==> src/rtl/nn_pkg.sv <==
// Shared sizes, FSM encoding and the hard-wired weight table for the single-neuron engine.
package nn_pkg;

  localparam int N_IN  = 16;
  localparam int ACC_W = 24;

  typedef enum logic [1:0] {
    IDLE,
    COMPUTE,
    FINISH
  } state_t;

  // Weight table entry: 8-bit wrap of 17*n + 3*i + 1, interpreted as signed.
  function automatic logic signed [7:0] weight(input logic [2:0] n, input logic [3:0] i);
    logic [7:0] t;
    t = 8'd17 * {5'd0, n} + 8'd3 * {4'd0, i} + 8'd1;
    return t;
  endfunction

endpackage

==> src/rtl/nn_mac.sv <==
// Combinational unsigned-x-signed 8x8 multiply-accumulate stage, kept as its own
// block so the multiplier shows up isolated in power traces.
module nn_mac
  import nn_pkg::*;
(
  input  logic        [7:0]       x,
  input  logic signed [7:0]       w,
  input  logic signed [ACC_W-1:0] acc_in,
  output logic signed [ACC_W-1:0] acc_out
);

  logic signed [16:0] x_ext;
  logic signed [16:0] w_ext;
  logic signed [16:0] prod;

  // Product of a 9-bit positive and an 8-bit signed value always fits in 17 bits.
  assign x_ext   = {9'd0, x};
  assign w_ext   = {{9{w[7]}}, w};
  assign prod    = x_ext * w_ext;
  assign acc_out = acc_in + {{(ACC_W-17){prod[16]}}, prod};

endmodule

==> src/rtl/neural_network.sv <==
// Single-neuron inference: collect 16 bytes, run 16 MAC cycles with a selectable
// weight set and optional ReLU, flag the compute window on trigOut.
module neural_network
  import nn_pkg::*;
(
  input  logic             clk,
  input  logic             rst,
  input  logic             byteRecv,
  input  logic [7:0]       byteIn,
  input  logic [3:0]       sw,
  output logic             trigOut,
  output logic [4:0]       byteCnt,
  output logic [ACC_W-1:0] dataOut
);

  localparam logic [4:0] LAST_BYTE = 5'(N_IN - 1);
  localparam logic [3:0] LAST_IDX  = 4'(N_IN - 1);

  state_t                  state;
  logic [7:0]              x [N_IN];
  logic [3:0]              idx;
  logic [3:0]              sw_q;
  logic signed [ACC_W-1:0] acc;
  logic signed [ACC_W-1:0] mac_sum;

  nn_mac u_mac (
    .x      (x[idx]),
    .w      (weight(sw_q[2:0], idx)),
    .acc_in (acc),
    .acc_out(mac_sum)
  );

  always_ff @(posedge clk or posedge rst) begin
    if (rst) begin
      state   <= IDLE;
      byteCnt <= '0;
      trigOut <= 1'b0;
      dataOut <= '0;
      idx     <= '0;
      sw_q    <= '0;
      acc     <= '0;
      for (int i = 0; i < N_IN; i++) x[i] <= '0;
    end else begin
      unique case (state)
        IDLE: begin
          if (byteRecv) begin
            x[byteCnt[3:0]] <= byteIn;
            byteCnt         <= byteCnt + 5'd1;
            if (byteCnt == LAST_BYTE) begin
              sw_q    <= sw;
              acc     <= '0;
              idx     <= '0;
              state   <= COMPUTE;
              trigOut <= 1'b1;
            end
          end
        end
        COMPUTE: begin
          acc <= mac_sum;
          idx <= idx + 4'd1;
          if (idx == LAST_IDX) begin
            state   <= FINISH;
            trigOut <= 1'b0;
          end
        end
        FINISH: begin
          // ReLU clamps only negative sums; byteCnt reopens for the next frame.
          dataOut <= (sw_q[3] && acc[ACC_W-1]) ? '0 : acc;
          byteCnt <= '0;
          state   <= IDLE;
        end
        default: begin
          state   <= IDLE;
          trigOut <= 1'b0;
        end
      endcase
    end
  end

endmodule

==> config.mk <==
export PLATFORM = ihp-sg13g2
export DESIGN_NAME = neural_network
export DESIGN_NICKNAME = d
export VERILOG_FILES = /design/src/rtl/nn_pkg.sv /design/src/rtl/nn_mac.sv /design/src/rtl/neural_network.sv
export SDC_FILE = /design/constraint.sdc
export NUM_CORES = 1
export LEC_CHECK = 0
export BUFFER_PORTS_ARGS = -buffer_cell sg13g2_buf_2
export CORE_AREA = 25 25 347 190
export CTS_CLUSTER_DIAMETER = 100
export DETAILED_ROUTE_END_ITERATION = 12
export DIE_AREA = 0 0 372 215
export PLACE_DENSITY = 0.7
export SYNTH_ARGS = -nofsm -noshare
export SYNTH_HDL_FRONTEND = slang
export SYNTH_SLANG_ARGS = --single-unit
==> constraint.sdc <==
create_clock -name clk -period 4.9 [get_ports clk]
set_input_delay 0.735 -clock clk [delete_from_list [all_inputs] [get_ports clk]]
set_output_delay 0.735 -clock clk [all_outputs]
set_load 0.01 [all_outputs]
; ---- Yosys cells after proc, flatten, opt, wreduce, memory -nomap -nowiden
; Cells that the tools add are included.
[op_classes]
mux = 23
addsub = 5
mul = 3
magnitude_cmp = 3
bitwise_logic = 3
n_eq_ne = 7
n_reduce_logical = 11
[op_table]
columns = operator, n
row1 = bitwise mux 128 bit, 1
row2 = two-way mux 24 bit, 3
row3 = case mux 24 bit (2 select lines), 1
row4 = binary-select mux 8 bit (select 4 bit), 1
row5 = demux 8 bit (select 4 bit), 1
row6 = adder 24 bit, 1
row7 = two-way mux 8 bit, 3
row8 = multiplier 9 x 8 -> 17 bit, 1
row9 = ">= comparator 5 bit, second input constant", 2
row10 = NOT 4 -> 5 bit, 2
row11 = case mux 5 bit (2 select lines), 1
row12 = AND reduction 3 bit, 3
row13 = "adder 8 x 1 -> 8 bit, second input constant", 1
row14 = adder 8 x 6 -> 8 bit, 1
row15 = "multiplier 5 x 3 -> 8 bit, first input constant", 1
row16 = two-way mux 4 bit, 2
row17 = case mux 4 bit (2 select lines), 1
row18 = "multiplier 2 x 4 -> 6 bit, first input constant", 1
row19 = two-way mux 2 bit, 3
row20 = "inequality test 2 bit, second input constant", 3
row21 = "adder 5 x 1 -> 5 bit, second input constant", 1
row22 = "== test 5 x 4 -> 1 bit, second input constant", 1
row23 = "< comparator 5 x 1 -> 1 bit, second input constant", 1
row24 = two-way mux 5 bit, 1
row25 = other kinds (13), 18
[totals]
register_bits = 192
output_inout_bits = 30
in_bits = 15
wordCells = 78

; ---- Depth between registers and ports, before layout
; Gate-level depths: netlist (run 1).
[logic_depth]
ltp_word = 7
ltp_mapped = 37
depth_no_buf = 23

; ---- By module
; Synthesis (run 1) repeated with hierarchy kept, for this count alone.
[hier_totals]
hier_cells = 1394
hier_area_um2 = 23666.1
[by_module_without_submodules]
columns = module, cells_each, area_each_um2, seq_area_each_um2, n_inst
row1 = neural_network, 721, 16333.0, 9405.8, 1
row2 = nn_mac, 673, 7333.0, 0.0, 1

; ---- Worst setup path before layout (run 1)
; Ideal clock, no wire load.
[synth_timing]
path_type = register to register
startpoint = register idx[2]
endpoint = register acc[19]
path_stages_with_launch = 34
setup_time_ps = 121
setup_slack_ps = 723
arrival_ps = 4056
path_cell_list = dfrbpq_1 -> buf_16 -> xor2_1 -> mux2_1 -> o21ai_1 -> buf_4 -> and2_1 -> buf_8 -> a21oi_2 -> buf_8 -> mux2_1 -> buf_1 -> mux2_1 -> or3_1 -> and4_1 -> or3_1 -> buf_2 -> a22oi_1 -> buf_4 -> o21ai_1 -> buf_2 -> xnor2_1 -> mux2_1 -> a221oi_1 -> o21ai_1 -> nand4_1 -> nand4_1 -> buf_8 -> a21o_2 -> and4_1 -> buf_8 -> or4_1 -> a21o_1 -> nand3_1
[synth_via]
elab_chain_cells = 7
word_cells_on_any_way = 10
[synth_lines]
columns = item, line
row1 = from (decl), neural_network.sv:21  ; logic [3:0] idx;
row2 = from (signal assigned), neural_network.sv:60  ; idx <= idx + 4'd1;
row3 = "parallel branches: the longest is 4 deep, another holds adder 8 x 6 -> 8 bit", -
row4 = multiplier 9 x 8 -> 17 bit (*), nn_mac.sv:19  ; assign prod = x_ext * w_ext;
row5 = adder 24 bit (*), nn_mac.sv:20  ; assign acc_out = acc_in + {{(ACC_W-17){prod[16]}}, prod};
row6 = case mux 24 bit (2 select lines) (*), neural_network.sv:44  ; unique case (state)
row7 = to (signal assigned), neural_network.sv:59  ; acc <= mac_sum;
row8 = to (decl), neural_network.sv:23  ; logic signed [ACC_W-1:0] acc;
; Mark *: on every way between the ends. The select of a mux whose other input is x is not followed.
; A chain may end at the register's enable or synchronous reset.

; ---- Final worst setup path (run 1)
[layout_timing]
startpoint = register idx[2]
endpoint = register acc[17]
; Same word-level chain as after synthesis.

==> results of run 1 <==
==> synthesized netlist by cell type (4+ instances only) <==
cell / n / share of area, %
a21o_1: 26 / 1.3
a21oi_1: 73 / 2.6
a21oi_2: 10 / 0.57
a221oi_1: 28 / 1.6
a22oi_1: 68 / 2.9
and2_1: 33 / 1.2
and3_1: 13 / 0.64
and4_1: 6 / 0.34
buf_1: 122 / 3.4
buf_16: 6 / 1.1
buf_2: 38 / 1.3
buf_4: 25 / 1.4
buf_8: 19 / 1.7
dfrbpq_1: 192 / 37
inv_1: 60 / 1.3
mux2_1: 158 / 11
mux4_1: 29 / 4.3
nand2_1: 120 / 3.4
nand2b_1: 33 / 1.2
nand3_1: 51 / 1.8
nand3b_1: 12 / 0.59
nand4_1: 22 / 0.93
nor2_1: 103 / 2.9
nor2_2: 6 / 0.25
nor2b_1: 17 / 0.60
nor3_1: 32 / 1.1
nor3_2: 5 / 0.32
nor4_1: 18 / 0.76
nor4_2: 4 / 0.34
o21ai_1: 115 / 4.1
or2_1: 19 / 0.67
or3_1: 26 / 1.3
or4_1: 6 / 0.34
xnor2_1: 69 / 3.9
xor2_1: 28 / 1.6
==> cell usage in the layout, fill, tap and decap left out, types with 29 or more instances in the layout <==
cell type,synthesis,final
nand3_1,51,51
inv_1,60,60
mux2_1,158,156
o21ai_1,115,115
a21oi_1,73,71
nand2b_1,33,33
nor2_1,103,103
buf_2,38,80
mux4_1,29,29
buf_16,6,49
buf_1,122,181
xnor2_1,69,69
dfrbpq_1,192,192
nand2_1,120,115
a22oi_1,68,68
nor3_1,32,32
==> layer usage <==
metal	vias to the layer above	track usage [%]	part of all wire, %
Metal1	5980	-	-
Metal2	5594	17.3	42
Metal3	359	17.9	55
Metal4	24	0.0487	2.4
Metal5	-	0.166	0.67
==> worst min path at each step <==
stage / depth (start not counted) / slack (ns) / from / endpoint
after detailed placement: 2 / 0.29 / dataOut[23]$_DFFE_PP0P_ / dataOut[23]$_DFFE_PP0P_
after CTS: 2 / 0.29 / dataOut[23]$_DFFE_PP0P_ / dataOut[23]$_DFFE_PP0P_
after floorplan: 2 / 0.28 / acc[18]$_DFFE_PP0P_ / dataOut[18]$_DFFE_PP0P_
final: 2 / 0.29 / dataOut[23]$_DFFE_PP0P_ / dataOut[23]$_DFFE_PP0P_
after global routing: 2 / 0.31 / dataOut[23]$_DFFE_PP0P_ / dataOut[23]$_DFFE_PP0P_
after global placement: 2 / 0.28 / dataOut[23]$_DFFE_PP0P_ / dataOut[23]$_DFFE_PP0P_
==> state kept, by name, summed over array words and instances, names as in the netlist <==
name,cells
x,128
trigOut,1
acc,24
state,2
byteCnt,5
dataOut,24
sw_q,4
idx,4
==> kinds of logic (layout without fill, tap and decap cells) <==
kind of cell           after synthesis  after routing  synth area share, %
buffers and inverters              273            386                 10.4
AND/OR/NAND/NOR                    532            532                 18.9
flip-flops                         192            192                 36.6
XOR/XNOR                            97             97                 5.48
AO/OA/AOI/OAI                      322            322                 13.1
multiplexers                       188            188                 15.5
==> worst reg2reg max path: cells and delay by family (launching register included) <==
family | cells | stage delay (ns)
and+or+nand+nor | 9 | 1.06
muxes | 1 | 0.22
buffers and inverters | 8 | 1.21
DFF | 1 | 0.25
AOI/OAI and AO/OA | 12 | 1.74
xor gates and xnor gates | 1 | 0.25
==> layout make-up <==
type                    count  area, um2  area share [%]
flip-flops and latches    192       9410            33.7
multi-input cells        1139      13700            49.0
inverters                  63        348            1.25
clock buffers              49       2220            7.96
repair buffers            274       2260            8.11
==> timing repair <==
item | 4_1_cts | 5_1_grt
pin swaps | 4 | 44
setup buffers | 7 | 51
resized for setup | 2 | 36
endpoints found under the setup margin | 9 | 12
cloned | 0 | 0
==> stage by stage <==
stage	utilization (%)	setup slack (ns)	TNS [ns]	hold WS (ns)	cell area [um2]
final	53.5	0.0814	0	0.289	27900
after floorplan	-	0.700	0	0.279	25700
after CTS	52.4	0.0407	0	0.292	27400
after global placement	48.1	0.102	0	0.278	25100
after global routing	53.5	-0.0953	-0.305	0.312	27900
after detailed placement	48.1	-0.0786	-0.207	0.285	25100
==> metrics.txt, run 1 <==
Cell variety after synth 42; CP top delay family compound AO/OA/AOI/OAI gates; die area 0.0800 mm2; initial core utilization 49.2%; Avg Synthesized Cell Area 16.0 um2; n_taps 0; Clock Latency Late Sink 0.31 ns; reg-to-reg endpoint acc[17]$_DFFE_PP0P_; final setup vio count 0; Worst-path clk slew 0.02 ns; number of H-tree levels 5; failing checks fanout limit; Fmax 0.208 GHz; first-pass GRT wire length 83800 um; Buffers on Ports 44; root buffer cell buf_16; core footprint 0.0522 mm2; Detailed Place HPWL 42400 um; Routed WL per cell 32.2 um; CTS Buf Count 49; initial antenna violation count 0; non-filler instance count after layout 1717; largest net degree at the start of global routing 17; width of the die 372 um; total congestion overflow 0; Critical Path End acc[17]$_DFFE_PP0P_; Seq cells post-synth 192; fillcell total 2817; Post-Syn Instances 1604; worst path bufs/invs 8; Critical Path Stages 31; WL final 55300 um; Final period util 98.3%; Clock Sinks 192; FF-to-FF Start idx[2]$_DFFE_PP0P_; vias in the first global route 12200; syn_nets 1619; DRC Markers 0; CP peak stage delay 0.25 ns; post-layout min period 4.82 ns; Slew headroom 67.3%; GPL Wtd Cong 0.520; worst slew pin tran 0.821 ns; remaining antenna violation count after routing 0; highest-delay cell along the critical path dfrbpq_1; Final Hold Vio Count 0; CP Launch Point idx[2]$_DFFE_PP0P_; CTS tree built; ANT cells 0; Metal4 wire len 1300 um; WP data arrival 5.00 ns; Worst Clk Skew 0.0314 ns; Worst Hold Class flip-flop to flip-flop; max-fanout violation count 1; I/O Pins 45; # nets final 1734; Vias 12000; via/cell ratio 6.96; Area Growth Syn to Fin 8.68%; Metal2 wire length 23400 um; sequential area share after synthesis 36.6%; TritonRoute pass-1 iters 5; Post-Place Cells 1611; Bufs on Longest Clock Path 3; Hold-fix buffers, CTS 0; Global Route Usage Sum 8.90%; worst path required time 5.08 ns; Crit. End Element flip-flop; share of cells above drive strength 1 11.4%; 1st-iter DRT viols 617; Die Y 215 um; Reg2Reg Setup Slack 0.08 ns; status finished with violations; Synth Flop Type dfrbpq_1; crit path kind flip-flop to flip-flop; Row Count 43; startpoint types flip-flop; Metal3 wire length 30200 um; Syn Std Cell Area 0.0257 mm2; Slew Limit Fails 0; Synth Warn # 1; critical path peak fanout 8; max cap viols 0; Reg2Reg Depth 31
Power of run 1 is not shown: default switching activity piles up to over one toggle a cycle in this logic, so the estimate is an artifact.
==> run 2, diff against run 1 <==
CORE_AREA = 25 25 455 244   (was 25 25 347 190)
DIE_AREA = 0 0 480 269   (was 0 0 372 215)
PLACE_DENSITY = 0.45   (was 0.7)
SETUP_SLACK_MARGIN = 0.3   (was unset)
==> metrics.txt, run 2 (synthesized netlist as in run 1, its figures left out) <==
vias in the first global route 12700 (+3.7%); Final period util 93.8% (-4.6 points); ANT cells 0 (unchanged); max-fanout violation count 1 (unchanged); TritonRoute pass-1 iters 5 (unchanged); Critical Path End acc[23]$_DFFE_PP0P_; FF-to-FF Start idx[0]$_DFFE_PP0P_; failing checks fanout limit; final setup vio count 0 (unchanged); fillcell total 6044 (+110%); largest net degree at the start of global routing 17 (unchanged); Reg2Reg Depth 32 (+3.2%); highest-delay cell along the critical path mux4_1; # nets final 1853 (+6.9%); Multi-input gate area 0.0137 mm2 (+0.46%); Die Y 269 um (+25%); Buffers on Ports 44 (unchanged); Row Count 57 (+33%); die area 0.129 mm2 (+61%); Final Hold Vio Count 0 (unchanged); Metal4 wire len 503 um (-61%); 1st-iter DRT viols 468 (-24%); Reg2Reg Setup Slack 0.31 ns (+0.22 ns); most common cell after layout, fill and taps aside buf_1; CP peak stage delay 0.24 ns (about the same); Area Growth Syn to Fin 13.8%; max reg flops 128 (unchanged); Routed WL per cell 33.7 um (+4.9%); FF+latch area 0.00942 mm2 (+0.14%); non-filler instance count after layout 1836 (+6.9%); Metal3 wire length 36900 um (+22%); core footprint 0.0925 mm2 (+77%); DRC Markers 0 (unchanged); most frequent cells in the layout buf_1, dfrbpq_1, mux2_1, nand2_1, o21ai_1; Global Route Usage Sum 6.08% (-2.8 points); startpoint types flip-flop; Detailed Place HPWL 48700 um (+15%); Largest regs x: 128 flops, acc: 24 flops, dataOut: 24 flops; initial antenna violation count 0 (unchanged); Hold-fix buffers, CTS 0 (unchanged); GPL Wtd Cong 0.477 (-8.3%); Biggest register x; via/cell ratio 6.58 (-5.5%); Clock Latency Late Sink 0.30 ns (about the same); Fmax 0.218 GHz (+4.9%); Post-Place Cells 1689 (+4.8%); Bufs on Longest Clock Path 3 (unchanged); post-layout min period 4.59 ns (-0.224 ns); n_taps 0 (unchanged); RSZ-0062 raised after global routing true; status finished with violations; Metal2 wire length 24400 um (+4.0%); total congestion overflow 0 (unchanged); I/O Pins 45 (unchanged); first-pass GRT wire length 91100 um (+8.7%); critical path peak fanout 8 (unchanged); Worst-path clk slew 0.03 ns (about the same); root buffer cell buf_16; CTS Buf Count 49 (unchanged); Slew Limit Fails 0 (unchanged); width of the die 480 um (+29%); initial core utilization 27.8% (-21 points); Vias 12100 (+1.0%); CP Launch Point idx[0]$_DFFE_PP0P_; Worst Hold Class flip-flop to flip-flop; worst slew pin tran 0.936 ns (+0.115 ns); Clock Sinks 192 (unchanged); reg-to-reg endpoint acc[23]$_DFFE_PP0P_; Slew headroom 62.7% (-4.6 points); Worst Clk Skew 0.0114 ns (-0.0200 ns); remaining antenna violation count after routing 0 (unchanged); max cap viols 0 (unchanged); CTS tree built; WL final 62000 um (+12%); WP data arrival 4.78 ns (-0.22 ns); worst path required time 5.08 ns (about the same); number of H-tree levels 5 (unchanged); share of cells above drive strength 1 13.6% (+2.2 points); Crit. End Element flip-flop; crit path kind flip-flop to flip-flop
run 2: final cells by class:
class | count | share of cell area, %
Sequential cell | 192 | 32.2
Clock buffer | 49 | 7.60
Timing Repair Buffer | 393 | 11.9
Inverter | 63 | 1.22
Multi-Input combinational cell | 1139 | 47.0
run 2: how the worst min path moves through the flow:
stage                                  startpoint                      end  slack (ns)  cells after the start
after CTS                 dataOut[23]$_DFFE_PP0P_  dataOut[23]$_DFFE_PP0P_        0.30                      2
after floorplan               acc[18]$_DFFE_PP0P_  dataOut[18]$_DFFE_PP0P_        0.28                      2
final                     dataOut[23]$_DFFE_PP0P_  dataOut[23]$_DFFE_PP0P_        0.30                      2
after detailed placement  dataOut[23]$_DFFE_PP0P_  dataOut[23]$_DFFE_PP0P_        0.29                      2
after global routing          acc[18]$_DFFE_PP0P_  dataOut[18]$_DFFE_PP0P_        0.32                      2
after global placement    dataOut[23]$_DFFE_PP0P_  dataOut[23]$_DFFE_PP0P_        0.29                      2
run 2: per-stage QoR:
stage	hold WS [ns]	util, %	worst slack, ns	TNS (ns)	cell area (um2)
6_report	0.295	31.6	0.305	0	29200
5_1_grt	0.322	31.6	0.0244	0	29200
4_1_cts	0.301	30.5	0.303	0	28200
3_5_place_dp	0.293	27.9	-0.180	-0.649	25800
3_3_place_gp	0.287	27.9	-0.0963	-0.239	25800
2_1_floorplan	0.279	-	0.700	0	25700
run 2: worst max-delay path: cells and delay by family, from the launching register on:
kind            cells  cell delay, ns
compound gates      8            1.13
xor+xnor            4            0.56
flops               1            0.21
mux                 1            0.24
buf+inv            10            1.18
simple gates        9            1.11
run 2: repair_timing:
item                                    4_1_cts  5_1_grt
pin swaps                                    12       95
gates resized for setup                      14       82
setup buffers                                21       77
endpoints found under the hold margin         0        0
endpoints found under the setup margin       11       13
run 2: per-layer routing:
layer	global-route usage, %	part of all wire (%)	vias to the layer above
Metal1	-	-	6216
Metal5	0.0784	0.36	-
Metal3	13.6	60	138
Metal2	10.2	39	5708
Metal4	0.0226	0.81	19
Power of run 2 is left out for the same reason.
